--- src/rtl/hex_scan_pkg.sv ---
// Shared constants for the hex digit scanner.
// Optional leading-zero blanking is selected with `define HEX_SCAN_LZB_EN.
package hex_scan_pkg;

   localparam int DEF_NUM_DIGITS = 4;
   localparam int DEF_PRESCALE   = 50000;
   localparam int MAX_DIGITS     = 8;

   // Sliced down to NUM_DIGITS bits at the point of use.
   localparam logic [MAX_DIGITS-1:0] SEL_OFF = '1;

   localparam logic [3:0] BLANK_NIBBLE = 4'h0;

   localparam logic [3:0] RST_BINARY    = 4'h0;
   localparam logic       RST_ENABLE    = 1'b0;
   localparam logic       RST_SCAN_TICK = 1'b0;

endpackage

--- src/rtl/hex_digit_scan_if.sv ---
// Display-side bundle of the hex digit scanner: value/strobe in, decoder and digit drive out.
interface hex_digit_scan_if #(
   parameter int NUM_DIGITS = hex_scan_pkg::DEF_NUM_DIGITS
);

   logic [4*NUM_DIGITS-1:0] value;
   logic                    load;
   logic                    display_on;
   logic [3:0]              binary;
   logic                    enable;
   logic [NUM_DIGITS-1:0]   digit_sel_n;
   logic                    scan_tick;

   modport master (
      output value, load, display_on,
      input  binary, enable, digit_sel_n, scan_tick
   );

   modport slave (
      input  value, load, display_on,
      output binary, enable, digit_sel_n, scan_tick
   );

endinterface

--- src/rtl/scan_prescaler.sv ---
// Dwell counter: counts 0..PRESCALE-1 and flags the guard cycle and the dwell boundary.
module scan_prescaler
   import hex_scan_pkg::*;
#(
   parameter int PRESCALE = DEF_PRESCALE
) (
   input  logic clk,
   input  logic rst,
   output logic pcnt_zero,
   output logic wrap
);

   localparam int                PCNT_W = $clog2(PRESCALE);
   localparam logic [PCNT_W-1:0] LAST   = PCNT_W'(PRESCALE - 1);

   logic [PCNT_W-1:0] pcnt;

   // NOTE: sequential state uses non-blocking assignments so every flop samples pre-edge values.
   always_ff @(posedge clk or posedge rst) begin
      if (rst)       pcnt <= '0;
      else if (wrap) pcnt <= '0;
      else           pcnt <= pcnt + 1'b1;
   end

   assign pcnt_zero = (pcnt == '0);
   assign wrap      = (pcnt == LAST);

endmodule

--- src/rtl/hex_digit_scan.sv ---
// Time-multiplexed scanner for a common-anode seven-segment display (one shared decoder).
// Define HEX_SCAN_LZB_EN to blank leading zero digits.
module hex_digit_scan
   import hex_scan_pkg::*;
#(
   parameter int NUM_DIGITS = DEF_NUM_DIGITS,
   parameter int PRESCALE   = DEF_PRESCALE
) (
   input  logic             clk,
   input  logic             rst,
   hex_digit_scan_if.slave  bus
);

   localparam int               IDX_W    = (NUM_DIGITS > 1) ? $clog2(NUM_DIGITS) : 1;
   localparam logic [IDX_W-1:0] LAST_IDX = IDX_W'(NUM_DIGITS - 1);

   logic [4*NUM_DIGITS-1:0] shadow;
   logic [IDX_W-1:0]        idx;
   logic                    pcnt_zero;
   logic                    wrap;

   logic                    digit_ok;
   logic                    show;
   logic [3:0]              cur_nib;
   logic [NUM_DIGITS-1:0]   sel_nxt;

   scan_prescaler #(.PRESCALE(PRESCALE)) u_prescaler (
      .clk       (clk),
      .rst       (rst),
      .pcnt_zero (pcnt_zero),
      .wrap      (wrap)
   );

   always_ff @(posedge clk or posedge rst) begin
      if (rst)           shadow <= '0;
      else if (bus.load) shadow <= bus.value;
   end

   always_ff @(posedge clk or posedge rst) begin
      if (rst)       idx <= '0;
      else if (wrap) idx <= (idx == LAST_IDX) ? '0 : idx + 1'b1;
   end

`ifdef HEX_SCAN_LZB_EN
   // significant[k] is set when any nibble at position k or above is non-zero.
   logic [NUM_DIGITS:0] significant;

   // NOTE: combinational blocks assign every output a default first so no latch is inferred.
   always_comb begin
      significant             = '0;
      for (int k = NUM_DIGITS - 1; k >= 0; k--) begin
         significant[k] = significant[k+1] | (shadow[4*k +: 4] != 4'h0);
      end
      digit_ok = (idx == '0) || significant[idx];
   end
`else
   assign digit_ok = 1'b1;
`endif

   always_comb begin
      cur_nib = shadow[4*idx +: 4];
      show    = bus.display_on && !pcnt_zero && digit_ok;
      sel_nxt = SEL_OFF[NUM_DIGITS-1:0];
      if (show) sel_nxt = ~(NUM_DIGITS'(1) << idx);
   end

   // Outputs are registered so the decoder and digit drivers see glitch-free levels.
   always_ff @(posedge clk or posedge rst) begin
      if (rst) begin
         bus.binary      <= RST_BINARY;
         bus.enable      <= RST_ENABLE;
         bus.digit_sel_n <= SEL_OFF[NUM_DIGITS-1:0];
         bus.scan_tick   <= RST_SCAN_TICK;
      end else begin
         bus.binary      <= show ? cur_nib : BLANK_NIBBLE;
         bus.enable      <= show;
         bus.digit_sel_n <= sel_nxt;
         bus.scan_tick   <= pcnt_zero;
      end
   end

endmodule

--- src/flat_wrapper.sv ---
// flat-port wrapper written by rule: the top's interface ports become plain ports
module hex_digit_scan_flat import hex_scan_pkg::*;
#(
   parameter int NUM_DIGITS = DEF_NUM_DIGITS,
   parameter int PRESCALE   = DEF_PRESCALE
)
  (clk, rst, bus_value, bus_load, bus_display_on, bus_binary, bus_enable, bus_digit_sel_n, bus_scan_tick);
  hex_digit_scan_if #(.NUM_DIGITS(NUM_DIGITS)) bus_i ();
  input  logic clk;
  input  logic rst;
  input wire logic [$bits(bus_i.value)-1:0] bus_value;
  input wire logic [$bits(bus_i.load)-1:0] bus_load;
  input wire logic [$bits(bus_i.display_on)-1:0] bus_display_on;
  output wire logic [$bits(bus_i.binary)-1:0] bus_binary;
  output wire logic [$bits(bus_i.enable)-1:0] bus_enable;
  output wire logic [$bits(bus_i.digit_sel_n)-1:0] bus_digit_sel_n;
  output wire logic [$bits(bus_i.scan_tick)-1:0] bus_scan_tick;
  assign bus_i.value = bus_value;
  assign bus_i.load = bus_load;
  assign bus_i.display_on = bus_display_on;
  assign bus_binary = bus_i.binary;
  assign bus_enable = bus_i.enable;
  assign bus_digit_sel_n = bus_i.digit_sel_n;
  assign bus_scan_tick = bus_i.scan_tick;
  hex_digit_scan #(.NUM_DIGITS(NUM_DIGITS), .PRESCALE(PRESCALE)) u_core (.clk(clk), .rst(rst), .bus(bus_i));
endmodule
--- config.mk ---
export PLATFORM = asap7
export DESIGN_NAME = hex_digit_scan_flat
export DESIGN_NICKNAME = d
export VERILOG_FILES = /design/src/rtl/hex_scan_pkg.sv /design/src/rtl/hex_digit_scan_if.sv /design/src/rtl/scan_prescaler.sv /design/src/rtl/hex_digit_scan.sv /design/src/flat_wrapper.sv
export SDC_FILE = /design/constraint.sdc
export NUM_CORES = 1
export LEC_CHECK = 0
export BUFFER_PORTS_ARGS = -buffer_cell BUFx2_ASAP7_75t_R
export CAP_MARGIN = 10
export CORE_MARGIN = 2.5
export CORE_UTILIZATION = 40
export CORNER = TC
export CTS_CLUSTER_SIZE = 8
export DETAILED_ROUTE_END_ITERATION = 10
export GPL_TIMING_DRIVEN = 0
export SETUP_SLACK_MARGIN = 50.0
export SLEW_MARGIN = 20
export SYNTH_ARGS = -nofsm -noshare
export SYNTH_HDL_FRONTEND = slang
export SYNTH_SLANG_ARGS = --single-unit
--- constraint.sdc ---
# times in ps, capacitances in fF
create_clock -name clk -period 562 [get_ports clk]
set_input_delay 56.2 -clock clk [delete_from_list [all_inputs] [get_ports clk]]
set_output_delay 56.2 -clock clk [all_outputs]
set_load 0.5 [all_outputs]
==> run_results.csv, run 1 <==
group,metric,value,unit
yosys,netlist_area,30.0,um2
cells_and_area,diodes,0,
yosys,yosysUniqueCellTypes,25,
cts,clkLatencyLatePin,54,ps
routing,wl_m2,224,um
routing,via_per_inst,5.42,
timing,final_hold_viol_count,0,
yosys,ys_ff_latch,44,
timing,setup_viol,0,
timing,timing.final.ws_setup,293,ps
outcome,status,"completed",
placed_design,dp_slack,297,ps
routing,wl_per_cell,1.52,um
floorplanning,die_height,13.7,um
yosys,synth_cells,191,
cts,postCtsSetupBuffers,0,
cts,cts.sinks,44,
cells_and_area,syn_to_final_growth,23.6,%
cts,hold_buffers,0,
global_routing,grt_pass1_vias,1682,
yosys,syn-mean-instance-area,0.157,um2
cells_and_area,final_cell_mix,"DFFASRHQNx1, TIEHIx1, BUFx2",
timing,setup_tns,0,ps
global_routing,grt_max_degree,24,
power,p_per_area,4040,mW/mm2
routing,routed_wl,508,um
routing,drc,0,
worst_setup_path,cp.required,605,ps
placed_design,place_hpwl,400,um
yosys,synth-async-reset-ratio,100,%
timing,clock.fmax,3720,MHz
cts,cts_buffers,5,
cts,post_cts_resized,0,
timing,max_slew_margin,68.5,%
worst_setup_path,setup.worst_path.end_class,"register",
floorplanning,initial_core_util,41.8,%
global_routing,overflow,0,
timing,hold_ws,13.5,ps
cts,htreeDepth,2,
routing,ant_nets,0,
hold_path,hold_class,"in -> reg",
routing,wl_m4,37,um
timing,finalCritPeriodShare,47.8,%
cts,cts_root_buf,"BUFx2",
floorplanning,die_w,13.7,um
yosys,ys_warn_count,1,
floorplanning,num_rows,31,
cells_and_area,layout.nets,291,
worst_setup_path,critical_path.startpoint_type,"register",
worst_setup_path,critPathArrivalTime,312,ps
worst_setup_path,path_max_fanout,9,
worst_setup_path,critPathKind,"reg -> reg",
yosys,ys_seq_area_share,55.6,%
global_routing,grt_pass1_wl,816,um
cells_and_area,drive_gt1_share,34.6,%
floorplanning,ioPinCount,30,
routing,wl_m3,218,um
timing,rsz0062_at_grt,"no",
power,vdd_ir_drop_max,0.00114,V
cts,cts_tree,"done",
timing,worst_pin_slew,101,ps
routing,route.vias.total,1809,
placed_design,port_buffers,29,
power,leakagePower,25.6,nW
job,maxCapViolCount,0,
placed_design,gp_congestion,0.543,
timing,post-route-min-period,269,ps
yosys,ys.flop_type,"DFFASRHQNx1",
timing,fin_worst_skew,5.64,ps
timing,slew_viol_final,0,
cts,cts.clk_slew.worst_paths,39,ps
global_routing,track_usage,3.43,%
routing,first_pass_iters,4,
routing,drt-initial-drc-count,55,
floorplanning,dieArea,187,um2
cts,clock_path_buffers,2,
floorplanning,core,71.9,um2
## report_power, final
| group | internal (mW) | total [mW] | switching [mW] |
|---|---|---|---|
| combinational | 0.00920 | 0.0183 | 0.00909 |
| clock | 0.0299 | 0.0587 | 0.0288 |
| sequential | 0.0704 | 0.0731 | 0.00270 |
## cells in the mapped netlist (4+ instances only)
cell type,n,area [um2]
OR3x1,8,0.700
AND2x2,4,0.350
OA21x2,18,1.84
DFFASRHQNx1,44,16.7
XNOR2x2,5,0.802
XOR2x2,5,0.802
NAND2x1,26,2.27
NOR2x1,4,0.350
OA211x2,13,1.52
AND3x1,6,0.525
OR4x1,4,0.408
INVx1,30,1.31
BUFx2,5,0.365
## metrics by stage
stage	cells	util, %	power (mW)	cell area (um2)
2_1_floorplan	234	-	0.0884	31.9
3_3_place_gp	325	49.8	0.0932	35.8
3_5_place_dp	326	50.3	0.0940	36.2
4_1_cts	334	51.6	0.151	37.1
5_1_grt	334	51.6	0.155	37.1
6_report	334	51.6	0.150	37.1
## metal layers
layer	track usage [%]	share of wire [%]
M6	0	0
M4	1.29	7.3
M3	6.01	43
M7	0	0
M5	1.54	5.5
M2	8.01	44
## cells by family after synthesis
group / share of synthesized area [%]
AO/OA/AOI/OAI: 12.8
XOR/XNOR: 5.34
buffers and inverters: 6.07
flip-flops: 55.6
other: 0.146
AND/OR/NAND/NOR: 20.1
## sequential cells by signal, indices dropped and copies added (netlist names)
signal and count:
u_core.bus.digit_sel_n 4, u_core.shadow 16, u_core.idx 2, u_core.bus.binary 4
u_core.bus.scan_tick 1, u_core.u_prescaler.pcnt 16, u_core.bus.enable 1
## worst paths after layout
kind	from	to	slack, ps	depth (start not counted)
setup / recovery	u_core.u_prescaler.pcnt[0]	u_core.u_prescaler.pcnt[10]	293	5
hold / removal	bus_value[0]	u_core.shadow[0]	14	2
setup reg to reg	u_core.u_prescaler.pcnt[0]	u_core.u_prescaler.pcnt[10]	293	5
hold reg to reg	u_core.u_prescaler.pcnt[0]	u_core.u_prescaler.pcnt[0]	60	0
max in group asynchronous	rst	u_core.bus.digit_sel_n[0]	451	3
min in group asynchronous	rst	u_core.shadow[1]	16	2
## critical path, cell delays in order (launching register included)
cell and delay, ps:
DFFASRHQNx1 87, OR4x1 47, BUFx6f 24, OR3x1 37, OR2x2 29, XOR2x2 33
## area by class of cell
type / count / area [um2]
Fill cell: 408 / 34.8
Sequential cell: 44 / 16.7
Multi-Input combinational cell: 110 / 11.5
Tap cell: 62 / 1.81
Timing Repair Buffer: 30 / 2.43
Clock buffer: 8 / 0.948
Buffer: 6 / 0.510
Inverter: 30 / 1.33
Tie cell: 44 / 1.92
Note: power is estimated with default switching activity, not from simulation.
==> run 2, diff against run 1 <==
Clock period 562 ps to 275 ps, I/O delays scaled along.
==> run 2 against run 1 <==
Effect of this change:
- global-route usage up 0.24 points
- routed wire length is 10% higher
- fmax increased by 11%
- total power up 78%
- critical path depth stayed put
- cell area increased by 8.2%
- via count grew 14%
- cell count rose by 12%
- combinational power is 130% higher
- critical path type unchanged
- largest power group unchanged
==> run_results.csv, run 2 (same netlist as run 1, synthesis figures left out) <==
group,metric,value,unit
placed_design,gp_congestion,0.526,
cells_and_area,drive_gt1_share,43.6,%
global_routing,track_usage,3.67,%
cells_and_area,finish.utilization,55.9,%
timing,final_hold_viol_count,0,
timing,fin_worst_skew,6.39,ps
floorplanning,ioPinCount,30,
routing,ant_nets,0,
worst_setup_path,critical_path.startpoint_type,"register",
worst_setup_path,critPathTopFamily,"simple AND/OR/NAND/NOR gates",
routing,drt-initial-drc-count,59,
floorplanning,die_height,13.7,um
timing,slew_viol_final,0,
worst_setup_path,critPathArrivalTime,283,ps
timing,setup_viol,0,
timing,max_slew_margin,71.0,%
cts,cts_tree,"done",
cts,htreeDepth,2,
worst_setup_path,setup.worst_path.end_class,"register",
cells_and_area,layout.nets,333,
worst_setup_path,worst-path-buf-inv,1,
floorplanning,die_w,13.7,um
floorplanning,initial_core_util,41.8,%
timing,post-route-min-period,243,ps
worst_setup_path,cp.required,315,ps
placed_design,place_hpwl,410,um
worst_setup_path,critPathKind,"reg -> reg",
power,leakagePower,31.3,nW
cells_and_area,fill_cells,421,
cts,clock_path_buffers,2,
floorplanning,core,71.9,um2
worst_setup_path,path_cells,"OR4x1, BUFx6f, OR3x1, OR2x2, XOR2x2",
power,total_power,0.267,mW
routing,wl_per_cell,1.49,um
routing,route.vias.total,2058,
timing,setup_tns,0,ps
cells_and_area,final_common_cell,"BUFx2",
worst_setup_path,path_max_fanout,8,
placed_design,port_buffers,29,
cts,cts.sinks,44,
placed_design,place_inst,326,
global_routing,grt_pass1_wl,886,um
timing,worst_pin_slew,92.7,ps
cts,cts.clk_slew.worst_paths,38,ps
routing,drc,0,
cts,cts_buffers,5,
floorplanning,dieArea,187,um2
cells_and_area,syn_to_final_growth,33.7,%
routing,routed_wl,559,um
worst_setup_path,crit_path_top_delay_cell,"DFFASRHQNx1",
cells_and_area,diodes,0,
global_routing,grt_max_degree,26,
cells_and_area,largest_registers,"u_core.shadow: 16 flops, u_core.u_prescaler.pcnt: 16 flops",
routing,first_pass_iters,2,
cts,clkLatencyLatePin,55,ps
global_routing,overflow,0,
power,p_per_area,6660,mW/mm2
cells_and_area,final_cell_mix,"BUFx2, DFFASRHQNx1, TIEHIx1",
global_routing,grt_pass1_vias,1929,
power,vdd_ir_drop_max,0.00215,V
job,maxCapViolCount,0,
cells_and_area,fin_cells,374,
timing,finalCritPeriodShare,88.3,%
timing,rsz0062_at_grt,"yes",
worst_setup_path,critical_path.max_stage_delay,67,ps
outcome,status,"completed",
hold_path,hold_class,"in -> async",
cts,cts_root_buf,"BUFx2",
floorplanning,num_rows,31,
timing,clock.fmax,4120,MHz
routing,via_per_inst,5.50,
run 2: changes by cell type in the layout (fill, tap and decap cells not counted), sizes merged:
| cell | previous run | this run |
|---|---|---|
| BUF | 44 | 83 |
| INV | 30 | 31 |
run 2: repair_timing:
| item | in CTS | in global routing |
|---|---|---|
| endpoints found under the hold margin | 35 | 0 |
| hold buffers | 18 | 0 |
| gates resized for setup | 3 | 0 |
| pin swaps | 5 | 16 |
| setup endpoints to repair | 16 | 17 |
| setup buffers | 18 | 6 |
run 2: per-layer routing:
layer / vias up / global-route usage, % / routed length (um)
M7: - / 0 / 0
M6: 0 / 0 / 0
M5: 0 / 1.47 / 26
M4: 15 / 1.47 / 47
M3: 76 / 6.97 / 256
M2: 1142 / 8.03 / 228
M1: 825 / - / -
run 2: worst paths after layout:
check | slack, ps | to | depth (start not counted) | from
worst max-delay path | 32 | u_core.u_prescaler.pcnt[10] | 5 | u_core.u_prescaler.pcnt[3]
max in group asynchronous | 182 | u_core.bus.digit_sel_n[1] | 4 | rst
worst max register to register | 32 | u_core.u_prescaler.pcnt[10] | 5 | u_core.u_prescaler.pcnt[3]
min in group clk | 5 | u_core.shadow[3] | 3 | bus_value[3]
worst min-delay path | 4 | u_core.u_prescaler.pcnt[15] | 3 | rst
worst min register to register | 67 | u_core.shadow[6] | 2 | u_core.shadow[6]
run 2: power breakdown:
group	switching [mW]	internal (mW)	leakage [nW]
logic	0.0198	0.0222	23.4
clock network	0.0555	0.0203	0.418
registers	0.00557	0.144	7.51
run 2: area by class of cell:
type,count,area (um2),share of cell area (%)
Sequential cell,44,16.7,41.6
Tie cell,44,1.92,4.79
Clock inverter,1,0.0729,0.182
Timing Repair Buffer,72,5.85,14.6
Buffer,6,0.510,1.27
Clock buffer,5,0.365,0.908
Inverter,30,1.33,3.31
Multi-Input combinational cell,110,11.6,28.9
Tap cell,62,1.81,4.50
run 2: through the flow:
stage / area (um2) / setup slack, ps / hold slack [ps]
after floorplan: 31.9 / 19.8 / 34.6
after global placement: 35.8 / 10.5 / 51.3
after detailed placement: 36.2 / 10.6 / 51.7
after CTS: 39.6 / 33.2 / 3.08
after global routing: 40.1 / 25.9 / 1.12
final: 40.1 / 32.2 / 3.50
run 2: tightest hold or removal path, stage by stage:
cell and delay, ps:
BUFx2 15, BUFx2 18, INVx2 37
==> run 3, diff against run 2 <==
Settings changed: CELL_PAD_IN_SITES_DETAIL_PLACEMENT from default to 0, CELL_PAD_IN_SITES_GLOBAL_PLACEMENT from default to 1, PLACE_DENSITY_LB_ADDON from default to 0.1.
==> run 3 against run 2 <==
Effect of this change:
- flip-flop and latch count unchanged
- utilization up 1.2 points
- worst setup slack better by 0.48 ps
- sequential power is essentially flat
- die area is the same
- count of clock-buffer cells in the layout increased by 2
- critical path depth is the same
- worst hold slack worse by 1.1 ps
- routed wire length is 2.3% higher
- clock power rose by 30%
- combinational power grew 6.4%
- critical path type unchanged
- critical endpoint unchanged
- largest cell class unchanged
==> run_results.csv, run 3 (same netlist as run 1, synthesis figures left out) <==
group,metric,value,unit
power,vdd_ir_drop_max,0.00293,V
worst_setup_path,timing.rr.end,"u_core.u_prescaler.pcnt[10]",
power,sequentialPowerShare,51.0,%
routing,routed_wl,572,um
timing,setup_viol,0,
floorplanning,die_height,13.7,um
placed_design,place_inst,326,
routing,first_pass_iters,2,
timing,rsz0062_at_grt,"yes",
routing,drt-initial-drc-count,64,
cts,cts.clk_slew.worst_paths,39,ps
timing,finalCritPeriodShare,88.1,%
placed_design,placed_area,36.2,um2
floorplanning,die_w,13.7,um
global_routing,grt_pass1_wl,910,um
routing,wl_per_cell,1.49,um
floorplanning,initial_core_util,41.8,%
placed_design,dp_slack,9.61,ps
timing,worst_pin_slew,94.2,ps
cells_and_area,drive_gt1_share,45.3,%
global_routing,track_usage,3.82,%
timing,fin_worst_skew,5.74,ps
cells_and_area,largest_registers,"u_core.shadow: 16 flops, u_core.u_prescaler.pcnt: 16 flops",
global_routing,overflow,0,
timing,slew_viol_final,0,
cells_and_area,diodes,0,
worst_setup_path,cp.required,317,ps
outcome,status,"completed",
worst_setup_path,worst_r2r_path_depth,5,
power,internal-power,0.207,mW
job,maxCapViolCount,0,
cells_and_area,final_common_cell,"BUFx2",
worst_setup_path,critical_path.startpoint_type,"register",
power,combPwrFrac,15.3,%
worst_setup_path,critPathArrivalTime,284,ps
routing,drc,0,
cts,cts_buffers,5,
global_routing,grt_pass1_vias,1945,
cells_and_area,syn_to_final_growth,36.6,%
routing,route.vias.total,2068,
timing,post-route-min-period,242,ps
timing,timing.final.ws_setup,32.7,ps
global_routing,grt_max_degree,26,
timing,setup_tns,0,ps
power,power.switching,0.0855,mW
cts,clkLatencyLatePin,55,ps
timing,max_slew_margin,70.6,%
floorplanning,ioPinCount,30,
power,leakagePower,31.9,nW
power,p_per_area,7130,mW/mm2
placed_design,port_buffers,29,
worst_setup_path,setup.worst_path.end_class,"register",
floorplanning,dieArea,187,um2
timing,final_hold_viol_count,0,
cells_and_area,final_cell_mix,"BUFx2, DFFASRHQNx1, TIEHIx1",
cts,cts_tree,"done",
placed_design,gp_congestion,0.513,
cts,cts_root_buf,"BUFx2",
power,clkPwrFrac,33.7,%
power,netSwitchingFraction,29.2,%
timing,clock.fmax,4130,MHz
floorplanning,num_rows,31,
cells_and_area,fin_area,41.0,um2
worst_setup_path,critPathKind,"reg -> reg",
floorplanning,core,71.9,um2
cts,clock_path_buffers,2,
cells_and_area,fin_cells,384,
cts,cts.sinks,44,
cells_and_area,layout.nets,341,
routing,via_per_inst,5.39,
hold_path,hold_class,"in -> async",
worst_setup_path,rrSetupSlack,33,ps
cts,htreeDepth,2,
routing,ant_nets,0,
worst_setup_path,reg2reg_from,"u_core.u_prescaler.pcnt[2]",
placed_design,place_hpwl,410,um
worst_setup_path,path_max_fanout,8,
[run 3: changes by cell type in the layout (fill, tap and decap cells not counted)]
cell    previous run  this run
BUFx3             24        19
BUFx2             57        70
BUFx6f             1         2
BUFx10             0         1
[run 3: timing repair]
item | 4_1_cts | 5_1_grt
gates cloned | 0 | 0
setup endpoints to repair | 16 | 17
hold endpoints to repair | 35 | 11
setup buffers | 18 | 2
resized for setup | 2 | 1
hold buffers | 19 | 11
pin swaps | 6 | 7
[run 3: cell type report]
class	instances	area, um2
fillers	414	30.9
flip-flops and latches	44	16.7
multi-input cells	110	11.6
repair buffers	80	6.43
tie cells	44	1.92
well taps	62	1.81
inverters	30	1.33
clock buffers	7	0.642
plain buffers	6	0.510
clock inverters	1	0.0729
[run 3: critical path, stage by stage (launching register included)]
cell,delay (ps)
DFFASRHQNx1,68
OR4x1,44
BUFx6f,23
OR3x1,35
OR2x2,28
XOR2x2,33
[run 3: worst max path at each step]
| stage | from | endpoint | slack, ps | cells after the start |
|---|---|---|---|---|
| floorplan | u_core.u_prescaler.pcnt[0] | u_core.u_prescaler.pcnt[10] | 20 | 5 |
| global placement | rst | u_core.bus.digit_sel_n[1] | 10 | 2 |
| detailed placement | u_core.u_prescaler.pcnt[0] | u_core.u_prescaler.pcnt[10] | 10 | 5 |
| CTS | u_core.u_prescaler.pcnt[0] | u_core.u_prescaler.pcnt[10] | 33 | 5 |
| global route | u_core.u_prescaler.pcnt[0] | u_core.u_prescaler.pcnt[10] | 27 | 5 |
| finish | u_core.u_prescaler.pcnt[2] | u_core.u_prescaler.pcnt[10] | 33 | 5 |
[run 3: power groups by stage]
| stage | sequential [mW] | combinational (mW) | clock, mW |
|---|---|---|---|
| floorplan | 0.154 | 0.0269 | 0 |
| detailed placement | 0.154 | 0.0378 | 0 |
| finish | 0.149 | 0.0448 | 0.0985 |
| global route | 0.150 | 0.0482 | 0.107 |
| CTS | 0.149 | 0.0426 | 0.101 |
| global placement | 0.154 | 0.0360 | 0 |
[run 3: through the flow]
| step | utilization, % | hold slack (ps) | power, mW |
|---|---|---|---|
| after global routing | 57.1 | 0.0500 | 0.305 |
| after CTS | 55.6 | 1.56 | 0.293 |
| after floorplan | - | 34.6 | 0.181 |
| after global placement | 49.8 | 51.2 | 0.191 |
| final | 57.1 | 2.36 | 0.293 |
| after detailed placement | 50.3 | 51.6 | 0.192 |
[run 3: routing by layer]
| layer | track usage [%] | wire (um) |
|---|---|---|
| M2 | 8.36 | 231 |
| M3 | 7.12 | 252 |
| M4 | 1.92 | 57 |
| M5 | 1.28 | 30 |
| M6 | 0 | 0 |
| M7 | 0 | 0 |
